<file path="config.mk">
export PLATFORM = asap7
export DESIGN_NAME = csa_mult_seq_ctrl_flat
export DESIGN_NICKNAME = d
export VERILOG_FILES = /design/src/rtl/csa_mult_seq_ctrl_if.sv /design/src/rtl/csa_mult_seq_ctrl.sv /design/src/flat_wrapper.sv
export SDC_FILE = /design/constraint.sdc
export NUM_CORES = 1
export LEC_CHECK = 0
export CORE_ASPECT_RATIO = 1.4
export CORE_MARGIN = 3
export CORE_UTILIZATION = 55
export CORNER = BC
export DETAILED_ROUTE_END_ITERATION = 10
export DONT_BUFFER_PORTS = 1
export PLACE_DENSITY = 0.7
export SLEW_MARGIN = 10
export SYNTH_ARGS = -nofsm -noshare
export SYNTH_HDL_FRONTEND = slang
export SYNTH_SLANG_ARGS = --single-unit
</file>
<file path="constraint.sdc">
# times in ps, capacitances in fF
create_clock -name clk -period 445 [get_ports clk]
set_clock_uncertainty 20 [all_clocks]
set_input_delay 44.5 -clock clk [delete_from_list [all_inputs] [get_ports clk]]
set_output_delay 44.5 -clock clk [all_outputs]
set_load 5 [all_outputs]
</file>
<file path="src/rtl/csa_mult_seq_ctrl_if.sv">
// Operand/result handshake bundle for the sequential carry-save multiplier.
// The master side supplies operands and accepts products; the slave side is the multiplier.
interface csa_mult_seq_ctrl_if #(
   parameter int MAX_MLTCND_BITS = 12,
   parameter int MAX_MLTPLR_BITS = 9
);
   logic                                       in_valid;
   logic                                       in_ready;
   logic [MAX_MLTCND_BITS-1:0]                 mltcnd;
   logic [MAX_MLTPLR_BITS-1:0]                 mltplr;
   logic                                       abort;
   logic                                       out_valid;
   logic                                       out_ready;
   logic [MAX_MLTCND_BITS+MAX_MLTPLR_BITS-1:0] mult_out;
   logic                                       busy;

   modport master (
      output in_valid, mltcnd, mltplr, abort, out_ready,
      input  in_ready, out_valid, mult_out, busy
   );

   modport slave (
      input  in_valid, mltcnd, mltplr, abort, out_ready,
      output in_ready, out_valid, mult_out, busy
   );
endinterface

</file>
<file path="src/rtl/csa_mult_seq_ctrl.sv">
// Sequential unsigned multiplier: one reused carry-save row folds a multiplier bit per cycle,
// then a single carry-propagate add resolves the redundant sum/carry pair.
module csa_mult_seq_ctrl #(
   parameter int MAX_MLTCND_BITS = 12,
   parameter int MAX_MLTPLR_BITS = 9
) (
   input logic                clk,
   input logic                rst_n,
   csa_mult_seq_ctrl_if.slave bus
);
   localparam int M  = MAX_MLTCND_BITS;
   localparam int N  = MAX_MLTPLR_BITS;
   localparam int CW = $clog2(N + 1);

   typedef enum logic [1:0] {IDLE, ACCUM, RESOLVE, DONE} state_t;

   state_t          state;
   state_t          state_next;
   logic [M-1:0]    a;
   logic [M-1:0]    s;
   logic [M-1:0]    c;
   logic [N-1:0]    b;
   logic [N-1:0]    p_lo;
   logic [CW-1:0]   cnt;
   logic [M+N-1:0]  mult_q;

   logic [M-1:0]    pp;
   logic [M-1:0]    s_half;
   logic [M-1:0]    s_next;
   logic [M-1:0]    c_next;
   logic [M-1:0]    upper;
   logic [M+N-1:0]  product;
   logic            accept;
   logic            last;

   assign bus.in_ready  = (state == IDLE) || ((state == DONE) && bus.out_ready);
   assign bus.out_valid = (state == DONE);
   assign bus.busy      = (state == ACCUM) || (state == RESOLVE);
   assign bus.mult_out  = mult_q;

   assign accept = bus.in_valid && bus.in_ready;
   assign last   = (cnt == CW'(N - 1));

   // S is realigned one place right each cycle while C keeps its position, so the
   // upper half of the product never exceeds M bits and the final add cannot carry out.
   always_comb begin
      pp      = b[0] ? a : '0;
      s_half  = {1'b0, s[M-1:1]};
      s_next  = pp ^ s_half ^ c;
      c_next  = (pp & s_half) | (pp & c) | (s_half & c);
      upper   = s_half + c;
      product = {upper, s[0], p_lo[N-1:1]};
   end

   always_ff @(posedge clk or negedge rst_n) begin
      if (!rst_n) begin
         state <= IDLE;
      end else begin
         state <= state_next;
      end
   end

   always_comb begin
      state_next = state;
      case (state)
         IDLE:    if (accept) state_next = ACCUM;
         ACCUM: begin
            if (bus.abort)  state_next = IDLE;
            else if (last)  state_next = RESOLVE;
         end
         RESOLVE: state_next = bus.abort ? IDLE : DONE;
         DONE: begin
            if (bus.out_ready) state_next = accept ? ACCUM : IDLE;
         end
         default: state_next = IDLE;
      endcase
   end

   // The result register only changes on a completed RESOLVE, so it holds through IDLE and aborts.
   always_ff @(posedge clk or negedge rst_n) begin
      if (!rst_n) begin
         a      <= '0;
         b      <= '0;
         s      <= '0;
         c      <= '0;
         p_lo   <= '0;
         cnt    <= '0;
         mult_q <= '0;
      end else begin
         if (accept) begin
            a    <= bus.mltcnd;
            b    <= bus.mltplr;
            s    <= '0;
            c    <= '0;
            p_lo <= '0;
            cnt  <= '0;
         end else if ((state == ACCUM) && !bus.abort) begin
            s    <= s_next;
            c    <= c_next;
            p_lo <= {s[0], p_lo[N-1:1]};
            b    <= b >> 1;
            cnt  <= cnt + CW'(1);
         end
         if ((state == RESOLVE) && !bus.abort) begin
            mult_q <= product;
         end
      end
   end
endmodule

</file>
<file path="src/flat_wrapper.sv">
// flat-port wrapper written by rule: the top's interface ports become plain ports
module csa_mult_seq_ctrl_flat 
#(
   parameter int MAX_MLTCND_BITS = 12,
   parameter int MAX_MLTPLR_BITS = 9
)
  (clk, rst_n, bus_in_valid, bus_mltcnd, bus_mltplr, bus_abort, bus_out_ready, bus_in_ready, bus_out_valid, bus_mult_out, bus_busy);
  csa_mult_seq_ctrl_if #(.MAX_MLTCND_BITS(MAX_MLTCND_BITS), .MAX_MLTPLR_BITS(MAX_MLTPLR_BITS)) bus_i ();
  input logic clk;
  input logic rst_n;
  input wire logic [$bits(bus_i.in_valid)-1:0] bus_in_valid;
  input wire logic [$bits(bus_i.mltcnd)-1:0] bus_mltcnd;
  input wire logic [$bits(bus_i.mltplr)-1:0] bus_mltplr;
  input wire logic [$bits(bus_i.abort)-1:0] bus_abort;
  input wire logic [$bits(bus_i.out_ready)-1:0] bus_out_ready;
  output wire logic [$bits(bus_i.in_ready)-1:0] bus_in_ready;
  output wire logic [$bits(bus_i.out_valid)-1:0] bus_out_valid;
  output wire logic [$bits(bus_i.mult_out)-1:0] bus_mult_out;
  output wire logic [$bits(bus_i.busy)-1:0] bus_busy;
  assign bus_i.in_valid = bus_in_valid;
  assign bus_i.mltcnd = bus_mltcnd;
  assign bus_i.mltplr = bus_mltplr;
  assign bus_i.abort = bus_abort;
  assign bus_i.out_ready = bus_out_ready;
  assign bus_in_ready = bus_i.in_ready;
  assign bus_out_valid = bus_i.out_valid;
  assign bus_mult_out = bus_i.mult_out;
  assign bus_busy = bus_i.busy;
  csa_mult_seq_ctrl #(.MAX_MLTCND_BITS(MAX_MLTCND_BITS), .MAX_MLTPLR_BITS(MAX_MLTPLR_BITS)) u_core (.clk(clk), .rst_n(rst_n), .bus(bus_i));
endmodule
</file>
### Word level (Yosys, flattened, before mapping)

Cells that the tools add are included.

* bits in registers: 81
* input bits: 26
* output and inout port bits: 24

* add/subtract/negate cells: 2
* equality and inequality tests: 7
* muxes and demuxes: 18
* bitwise operators: 7
* reduce and logical (&&, ||, !) cells: 10

Operator list (number)
* 12-bit 2-to-1 mux: 5
* 9-bit 2-to-1 mux: 4
* 12-bit OR: 2
* 11-bit by 12-bit adder with 12-bit output: 1
* 11-bit by 12-bit bitwise AND with 12-bit output: 1
* 12-bit by 11-bit bitwise AND with 12-bit output: 1
* 12-bit bitwise AND: 1
* 12-bit by 11-bit bitwise XOR with 12-bit output: 1
* 12-bit bitwise XOR: 1
* 2-bit 2-to-1 mux: 5
* 4-bit 2-to-1 mux: 2
* 2-bit one-hot mux with 4 select lines: 1
* 4-bit by 1-bit adder with 4-bit output, second input constant: 1
* 2-bit equality test, second input constant: 2
* 4-bit equality test, second input constant: 1
* 1-bit logical AND: 4
* 3-bit by 2-bit inequality test with 1-bit output, second input constant: 1
* 3-bit AND reduction: 1
* 2-bit by 1-bit equality test with 1-bit output, second input constant: 1
* 2-bit logical NOT: 1
* 1-bit logical OR: 2
* 2-bit by 1-bit inequality test with 1-bit output, second input constant: 1
* 2-bit inequality test, second input constant: 1
* 2-bit nonzero test: 1
* other kinds (2): 2

### Logic depth before layout (Yosys ltp)

Gate-level depths: netlist (run 1).

* word-level depth: 7
* mapped depth: 8
* depth with buffers taken out: 7

### Worst setup path before layout (run 1)

Ideal clock, no wire load.

* path kind: register -> register
* start: register u_core.s[1]
* end: register u_core.mult_q[17] (netlist: u_core.bus.mult_out[17])
* setup time: 14.7 ps
* data arrival time: 213.0 ps
* slack: 197.3 ps
* cell stages (with the launch flop): 8
* period minus slack after synthesis: 247.7 ps
* path through: DFFASRHQNx1 -> OR2x2 -> FAx1 -> MAJx2 -> AO221x2 -> AO32x1 -> XOR2x2 -> OA21x2

* longest elaborated chain between the ends: 1

Ends and longest elaborated chain
* start: declaration: RTL line csa_mult_seq_ctrl.sv:20 `logic [M-1:0] s;`
* start signal: assignment: RTL line csa_mult_seq_ctrl.sv:98 `s <= s_next;`
* 11-bit by 12-bit adder with 12-bit output: RTL line csa_mult_seq_ctrl.sv:51 `upper = s_half + c;`
* end signal: assignment: RTL line csa_mult_seq_ctrl.sv:105 `mult_q <= product;`
* end: declaration: RTL line csa_mult_seq_ctrl.sv:25 `logic [M+N-1:0] mult_q;`

No other way between the ends.
A chain may end at the register's enable or synchronous reset.

### Worst setup path in the final report (run 1)

* start: register u_core.state[0]
* end: register u_core.b[1]

* longest elaborated chain between the ends: 5
* elaborated cells on any way between the ends: 9
* classes of those cells: eq/ne: 2; mux: 1; reduce/logical: 6

Ends and longest elaborated chain
* start: declaration: RTL line csa_mult_seq_ctrl.sv:17 `state_t state;`
* start signal: assignment: RTL line csa_mult_seq_ctrl.sv:59 `state <= state_next;`
* 2-bit equality test (*)
* via bus_out_valid: RTL line flat_wrapper.sv:17 `output wire logic [$bits(bus_i.out_valid)-1:0] bus_out_valid;`
* 1-bit logical AND (*): RTL line csa_mult_seq_ctrl.sv:36 `assign bus.in_ready = (state == IDLE) || ((state == DONE) && bus.out_ready);`
* 1-bit logical OR (*): RTL line csa_mult_seq_ctrl.sv:36
* via bus_in_ready: RTL line flat_wrapper.sv:16 `output wire logic [$bits(bus_i.in_ready)-1:0] bus_in_ready;`
* 1-bit logical AND (*): RTL line csa_mult_seq_ctrl.sv:41 `assign accept = bus.in_valid && bus.in_ready;`
* 9-bit 2-to-1 mux / 2-bit nonzero test (equally long branches)
* end signal: assignment: RTL line csa_mult_seq_ctrl.sv:92 `b <= bus.mltplr;`
* end signal: assignment: RTL line csa_mult_seq_ctrl.sv:101 `b <= b >> 1;`
* end: declaration: RTL line csa_mult_seq_ctrl.sv:22 `logic [N-1:0] b;`

Mark *: on every way through the listed nets, which the timed path passes. The rest lies on a longest branch.

==> flow_summary.ini, run 1 <==
[timing]
finalCritPeriodShare = 0.6647
tns_ps = 0
fmax_mhz = 3381
drv_slew = 0
worst_slew_pin_slew_ps = 158.2
max_slew_margin = 0.5056
holdWs_ps = 2.586
setup-violations-final = 0
rsz0062_at_grt = false
fin_crit_ps = 295.8
hold_violations = 0

[route]
wl_per_cell_um = 1.655
via_count = 4129
m2Wirelength_um = 423
ant_nets = 0
route.m3.wl_um = 515
wl_mm = 1.112
routed_via_density = 6.144
drt_first_pass_iters = 4
wl_m4_um = 132
drc = 0
drtIter0Drc = 119

[floorplan]
die-area_um2 = 286.2
die_w_um = 15.18
rows = 46
coreArea_um2 = 113.3
initial_core_util = 0.5726
die_height_um = 18.85
ios = 50

[final_layout]
layout_common_cells = DFFASRHQNx1 (80), TIEHIx1 (80), BUFx2 (69), INVx1 (62), NAND2x1 (62)
area_growth_pct = 17.16
fin_nets = 615
final_core_util = 0.6708
drive_gt1_frac = 0.3397
diodes = 0

[critical_path]
critical_path_class = flip-flop to flip-flop
critical_path.slowest_cell = DFFASRHQNx1
crit_path_max_incr_delay_ps = 72
critPathLaunchType = flip-flop
arrival_ps = 321
cp_num_buf_inv = 1
path_cells = NOR2x2 > AO21x1 > NAND2x2 > OA211x2 > AO21x1 > BUFx2
critical_path_required_ps = 470
path_max_fanout = 45
worst-r2r-setup-slack_ps = 149
setup.worst_path.end_class = flip-flop
cpMostUsedCell = AO21x1
crit_family = compound AO/OA/AOI/OAI gates

[clock_network]
root_buffer = BUFx4
clock_latency_ps = 48
cts_buffer_depth = 2
cts_max_level = 3
cts.sinks = 80
cts_tree = done
numCtsBuffers = 9
clk_pin_slew_ps = 18

[placement]
io_buffers = 0
place_congestion = 0.5351
place_hpwl_um = 786.5

[synth]
synth_seq_area_share = 0.4673
yosys.area.top_type = DFFASRHQNx1
synth_area_leaders = DFFASRHQNx1 (47%), NAND2x1 (8.4%), OA211x2 (7.4%)
yosysWarnings = 1
synth_seq_cells = 80
synth.avg_cell_area_um2 = 0.1478
syn_inst = 439
yosysTopAreaCellShare = 0.4673
netlist_area_um2 = 64.90
synth_cell_types = 40

[global_routing]
gr-usage-all-layers = 0.04813
gr-total-overflow = 0
grt_max_degree = 76
grt_pass1_vias = 3813
grt_first_pass_wirelength_mm = 1.829

[outcome]
status = complete, no violations

[flow_run]
max_cap_violations = 0

[power]
peakVddDrop_v = 0.002915
power.leakage_nw = 37.46
powerDensity_nw_per_um2 = 13510

[hold_path]
worstHoldPathType = input port to flip-flop
-- metal layers --
metal	vias up	GRT usage	share of wire
M1	1589	-	-
M2	2313	0.1055	0.38
M3	196	0.08866	0.46
M4	31	0.02675	0.12
M5	0	0.01564	0.036
M6	0	0	0
M7	-	0	0
-- flip-flops by register name, summed over array words and instances (netlist names) --
name and cells:
u_core.bus.mult_out 21, u_core.a 12, u_core.c 12, u_core.s 12, u_core.b 9, u_core.p_lo 8, u_core.cnt 4, u_core.state 2
-- worst paths after layout --
check / start / to / depth (start not counted)
max: u_core.state[0] / u_core.b[1] / 6
min: bus_out_ready / u_core.state[0] / 3
max reg2reg: u_core.state[0] / u_core.b[1] / 6
min reg2reg: u_core.bus.mult_out[13] / u_core.bus.mult_out[13] / 2
max in group asynchronous: rst_n / u_core.p_lo[1] / 4
min in group asynchronous: rst_n / u_core.p_lo[2] / 3
-- layout make-up --
class,instances,area (µm²)
fill,609,37.31
tap,92,2.683
inverter,62,2.712
multi-input combinational,273,29.93
tie,80,3.499
clock inverter,2,0.1750
timing repair buffer,71,5.307
sequential,80,30.33
clock buffer,12,1.400
-- where the power goes --
part	total [W]	switching [W]	leakage [nW]	internal [W]
Sequential	0.000400	0.0000793	8.83	0.000321
Clock	0.000168	0.0000891	1.24	0.0000792
Combinational	0.000459	0.000218	27.4	0.000240
Total	0.00103	0.000387	37.5	0.000641
-- stage by stage --
step | total power [W] | area (µm²) | cells | setup slack (ps)
after global placement | 0.0008182 | 69.33 | 589 | 175.4
after detailed placement | 0.0008241 | 69.33 | 589 | 171.8
after CTS | 0.001030 | 75.96 | 671 | 156.3
final | 0.001027 | 76.03 | 672 | 149.2
after global routing | 0.001065 | 76.03 | 672 | 144.7
after floorplan | 0.0007965 | 68.35 | 518 | 197.3
-- worst min-delay path, stage by stage --
cell	delay [ps]
AO21x1	11
AND3x1	19
NOR2x1	9
-- what timing repair did --
action | CTS | global route
endpoints found under the hold margin | 103 | 1
hold buffers | 68 | 1
setup buffers | 0 | 0
-- cell usage after synthesis --
library cell,count
DFFASRHQNx1,80
INVx1,62
NAND2x1,62
OA211x2,41
AO21x1,25
NOR2x1,24
BUFx2,17
AND2x2,15
OA21x2,15
FAx1,12
AND3x1,10
XOR2x2,10
MAJx2,7
OR2x2,7
XNOR2x2,7
OAI21x1,6
BUFx3,4
OR3x1,4
XNOR2x1,4
AO21x2,2
AO221x1,2
AO32x1,2
AOI21x1,2
BUFx6f,2
NAND3x1,2
AND2x4,1
AND4x1,1
AO221x2,1
AO22x1,1
AOI22x1,1
NAND2x2,1
NOR2x2,1
OA222x2,1
OA31x2,1
OAI22x1,1
OR2x4,1
OR3x4,1
OR4x1,1
OR5x1,1
TIEHIx1,1
-- cells by family after synthesis --
| kind of cell | count (synthesis) | share of synthesized area |
|---|---|---|
| adders and majority gates | 19 | 0.05190 |
| buffers and inverters | 85 | 0.07077 |
| AOI/OAI and AO/OA | 101 | 0.1716 |
| other | 1 | 0.0006740 |
| and+or+nand+nor | 132 | 0.1849 |
| xor gates and xnor gates | 21 | 0.05280 |
| DFF | 80 | 0.4673 |
Note: power is estimated with default switching activity, not from simulation.
==> run 2: changes to the inputs <==
==> constraint.sdc (replaced) <==
# times in ps, capacitances in fF
create_clock -name clk -period 280 [get_ports clk]
set_clock_uncertainty 20 [all_clocks]
set_input_delay 28 -clock clk [delete_from_list [all_inputs] [get_ports clk]]
set_output_delay 28 -clock clk [all_outputs]
set_load 5 [all_outputs]
==> run 2 against run 1 <==
Compared with the run above: the flow now finishes with violations (hold timing); largest power group unchanged; via count increased by 2.7%; first-iteration DRC count decreased by 9.2%; total power grew 60%; die area did not move; non-clock buffer count up 35; critical path type unchanged; cell area rose by 4.0%; maximum frequency increased by 19%; critical path depth shrank 1; sequential share of layout area shrank 1.5 points; global-route usage up 0.16 points; flip-flop and latch count stayed put; routed wire length is 3.3% higher.
==> flow_summary.ini, run 2 (synthesized netlist as in run 1, its figures left out) <==
[outcome]
status = finished, violations left
failed_checks = hold timing

[power]
pwr-share-comb = 0.458
peakVddDrop_v = 0.004572
power.share.clock = 0.161
p_seq_frac = 0.382
power_switching_w = 0.0006456
switching_share = 0.3930
powerDensity_nw_per_um2 = 20770
power.leakage_nw = 39.60
p_int_w = 0.0009969

[route]
wl_m4_um = 139
drt_first_pass_iters = 4
wl_mm = 1.149
route.m3.wl_um = 558
routed_via_density = 5.979
drtIter0Drc = 108
wl_per_cell_um = 1.621
via_count = 4239
ant_nets = 0
m2Wirelength_um = 412
drc = 0

[placement]
place_hpwl_um = 789.2
io_buffers = 0
place_congestion = 0.5321

[clock_network]
cts_buffer_depth = 2
cts.sinks = 80
cts_tree = done
numCtsBuffers = 9
root_buffer = BUFx4
clock_latency_ps = 49
clk_pin_slew_ps = 22
cts_max_level = 3

[global_routing]
grt_max_degree = 81
gr-total-overflow = 0
grt_first_pass_wirelength_mm = 1.895
gr-usage-all-layers = 0.04973
grt_pass1_vias = 4034

[floorplan]
die_height_um = 18.85
coreArea_um2 = 113.3
die-area_um2 = 286.2
rows = 46
ios = 50
initial_core_util = 0.5726
die_w_um = 15.18

[timing]
rsz0062_at_grt = false
max_slew_margin = 0.6181
worst_slew_pin_slew_ps = 122.2
hold_violations = 1
setup-violations-final = 0
finalCritPeriodShare = 0.8858
fin_crit_ps = 248.0
drv_slew = 0
holdWs_ps = -1.660
fmax_mhz = 4032
tns_ps = 0

[critical_path]
critPathLaunchType = flip-flop
path_cells = AND2x2 > AO21x1 > NAND2x2 > BUFx3 > OA211x2
path_max_fanout = 36
crit_path_max_incr_delay_ps = 63
critical_path_required_ps = 295
critical_path_class = flip-flop to flip-flop
setup.worst_path.end_class = flip-flop
arrival_ps = 263
critical_path.slowest_cell = DFFASRHQNx1

[final_layout]
fillCellCount = 583
area_growth_pct = 21.84
drive_gt1_frac = 0.3793
fin_nets = 650
final_core_util = 0.6976
final_common_cell = BUFx2
largest_reg_flops = 21
diodes = 0
layout_common_cells = BUFx2 (94), DFFASRHQNx1 (80), TIEHIx1 (80), INVx1 (62), NAND2x1 (62)

[flow_run]
max_cap_violations = 0

[hold_path]
worstHoldPathType = input port to asynchronous set/reset pin
[run 2: cell count changes in the layout (fill, tap and decap cells not counted), sizes merged]
cell / delta
CKINVDC: +1
BUF: +32
INV: +4
[run 2: final cells by class]
class                      instances  area (µm²)  share of cell area
tap                               92       2.683             0.03393
sequential                        80       30.33              0.3836
tie                               80       3.499             0.04426
timing repair buffer             106       8.136              0.1029
clock inverter                     7      0.8602             0.01088
inverter                          62       2.712             0.03430
multi-input combinational        273       29.93              0.3786
clock buffer                       9      0.9185             0.01162
[run 2: critical path: cells and delay by family (launching register included)]
family                 cells  cell delay, ps
AO/OA/AOI/OAI              2              59
AND/OR/NAND/NOR            2              51
buffers and inverters      1              35
flip-flops                 1              63
[run 2: layer usage]
metal / GRT usage / share of wire / vias to the layer above
M7: 0 / 0 / -
M2: 0.1054 / 0.36 / 2357
M4: 0.02386 / 0.12 / 31
M1: - / - / 1660
M3: 0.09596 / 0.49 / 191
M6: 0 / 0 / 0
M5: 0.01809 / 0.033 / 0
[run 2: stage by stage]
stage | total power, W | cells | setup WS [ps] | instance area, µm²
3_5_place_dp | 0.001314 | 597 | 37.34 | 70.09
2_1_floorplan | 0.001266 | 518 | 32.31 | 68.35
5_1_grt | 0.001703 | 709 | 26.65 | 79.07
3_3_place_gp | 0.001307 | 597 | 39.80 | 70.09
4_1_cts | 0.001648 | 709 | 34.77 | 79.07
6_report | 0.001643 | 709 | 31.97 | 79.07
[run 2: power groups by stage]
stage	logic [W]	clock network, W	registers (W)
final	0.000752	0.000264	0.000627
after global routing	0.000789	0.000278	0.000636
after CTS	0.000753	0.000267	0.000628
after detailed placement	0.000676	0	0.000639
after global placement	0.000670	0	0.000637
after floorplan	0.000641	0	0.000625
[run 2: repair_timing]
item | in CTS | in global routing
hold endpoints to repair | 109 | 0
hold buffers | 96 | 0
setup buffers | 0 | 0
[run 2: path summary, 6_finish.rpt]
path	slack, ps	cells past startpoint	to	startpoint
setup / recovery	32	5	u_core.c[9]	u_core.state[1]
hold / removal	-2	4	u_core.bus.mult_out[3]	rst_n
setup reg to reg	32	5	u_core.c[9]	u_core.state[1]
hold reg to reg	28	2	u_core.bus.mult_out[6]	u_core.p_lo[7]
max in group asynchronous	197	4	u_core.s[10]	rst_n
min in group clk	4	5	u_core.state[1]	bus_out_ready
==> run 3: changes to the inputs <==
--- a/config.mk
+++ b/config.mk
@@ -5,13 +5,15 @@
 export SDC_FILE = /design/constraint.sdc
 export NUM_CORES = 1
 export LEC_CHECK = 0
+export CELL_PAD_IN_SITES_DETAIL_PLACEMENT = 0
+export CELL_PAD_IN_SITES_GLOBAL_PLACEMENT = 1
 export CORE_ASPECT_RATIO = 1.4
 export CORE_MARGIN = 3
-export CORE_UTILIZATION = 55
+export CORE_UTILIZATION = 52
 export CORNER = BC
 export DETAILED_ROUTE_END_ITERATION = 10
 export DONT_BUFFER_PORTS = 1
-export PLACE_DENSITY = 0.7
+export PLACE_DENSITY = 0.79
 export SLEW_MARGIN = 10
 export SYNTH_ARGS = -nofsm -noshare
 export SYNTH_HDL_FRONTEND = slang
==> run 3 against run 2 <==
Compared with the run above: clock power increased by 9.5%; the run now ends clean; routed wire length up 0.35%; non-clock buffer count increased by 1; die area rose by 3.7%.
==> flow_summary.ini, run 3 (synthesized netlist as in run 1, its figures left out) <==
[power]
peakVddDrop_v = 0.005093
power.leakage_nw = 39.86
powerDensity_nw_per_um2 = 21010

[route]
wl_per_cell_um = 1.615
routed_via_density = 5.968
drtIter0Drc = 92
wl_mm = 1.153
drt_first_pass_iters = 4
ant_nets = 0
drc = 0
via_count = 4261

[timing]
max_slew_margin = 0.6277
drv_slew = 0
fin_crit_ps = 258.2
setup-violations-final = 0
worst_slew_pin_slew_ps = 119.1
fmax_mhz = 3873
setup_ws_ps = 21.78
hold_violations = 0
finalCritPeriodShare = 0.9222
tns_ps = 0
rsz0062_at_grt = false

[clock_network]
cts_hold_repair.buffers = 96
numCtsBuffers = 9
cts_setup_buffers = 0
cts_buffer_depth = 2
cts_max_level = 3
root_buffer = BUFx4
clk_pin_slew_ps = 19
clock_latency_ps = 48
cts_tree = done
cts.sinks = 80

[global_routing]
grt_max_degree = 81
grt_first_pass_wirelength_mm = 1.947
gr-total-overflow = 0
gr-usage-all-layers = 0.04895
grt_pass1_vias = 4125

[final_layout]
final_design_area_no_fill_um2 = 79.46
multiInputGateArea_um2 = 29.93
largest_reg_flops = 21
seq_area_um2 = 30.33
drive_gt1_frac = 0.3803
diodes = 0
final_cells = 714
area_growth_pct = 22.44
final_common_cell = BUFx2
fillCellCount = 630
layout_common_cells = BUFx2 (95), DFFASRHQNx1 (80), TIEHIx1 (80), INVx1 (62), NAND2x1 (62)
fin_nets = 651
final_core_util = 0.6525

[placement]
place_congestion = 0.5426
placed_area_um2 = 70.20
place_hpwl_um = 805.1
pre_cts_ws_ps = 40.97
io_buffers = 0
dpl.cell_count = 601

[floorplan]
ios = 50
die-area_um2 = 296.7
coreArea_um2 = 121.8
die_height_um = 19.22
initial_core_util = 0.5329
rows = 48
die_w_um = 15.44

[critical_path]
setup.worst_path.end_class = flip-flop
path_max_fanout = 33
critPathLaunchType = flip-flop
timing.rr.end = u_core.a[7]
worst-r2r-setup-slack_ps = 22
reg2regPathDepth = 7
critical_path_class = flip-flop to flip-flop
critical_path_required_ps = 295
reg2reg_from = u_core.state[0]
crit_start = u_core.state[0]
arrival_ps = 273

[hold_path]
holdPathEnd = u_core.cnt[2]
hold_start = bus_in_valid
worstHoldPathType = input port to flip-flop
holdPathStages = 3

[outcome]
status = complete, no violations

[flow_run]
max_cap_violations = 0
[run 3: worst max-delay path: stages, from the launching register on]
cell and delay [ps]:
DFFASRHQNx1 72, AND2x2 27, AO21x1 22, BUFx3 21, AND2x4 26, NOR2x1 15
AO21x1 14, BUFx2 13
[run 3: metal layers]
| layer | share of wire | vias up | wire, µm | track usage |
|---|---|---|---|---|
| M7 | 0 | - | 0 | 0 |
| M2 | 0.37 | 2374 | 422 | 0.1050 |
| M1 | - | 1663 | - | - |
| M3 | 0.48 | 197 | 556 | 0.09502 |
| M5 | 0.024 | 0 | 28 | 0.01312 |
| M4 | 0.13 | 27 | 145 | 0.02585 |
| M6 | 0 | 0 | 0 | 0 |
[run 3: cell type report]
class                   count  area share
repair buffers            107      0.1033
tie cells                  80     0.04404
clock inverters             5    0.008257
inverters                  62     0.03413
well taps                  96     0.03523
clock buffers              11     0.01670
multi-input cells         273      0.3767
flip-flops and latches     80      0.3817
[run 3: worst max-delay path by stage]
| stage | to | slack (ps) | cells past startpoint |
|---|---|---|---|
| 2_1_floorplan | u_core.bus.mult_out[17] | 32 | 7 |
| 3_3_place_gp | u_core.c[10] | 44 | 5 |
| 3_5_place_dp | u_core.p_lo[5] | 41 | 5 |
| 4_1_cts | u_core.a[6] | 26 | 7 |
| 5_1_grt | u_core.a[4] | 16 | 7 |
| 6_report | u_core.a[7] | 22 | 7 |
[run 3: report_power, final]
part | switching [W] | total, W | internal [W] | leakage [nW]
clock | 0.000160 | 0.000289 | 0.000129 | 1.40
sequential | 0.000120 | 0.000630 | 0.000510 | 8.83
combinational | 0.000358 | 0.000751 | 0.000393 | 29.6
[run 3: stage by stage]
stage               hold WS, ps  power (W)
finish                    2.613   0.001669
global route              1.613   0.001734
CTS                      0.5026   0.001676
detailed placement       -1.050   0.001318
global placement         -1.038   0.001310
floorplan                -8.904   0.001266
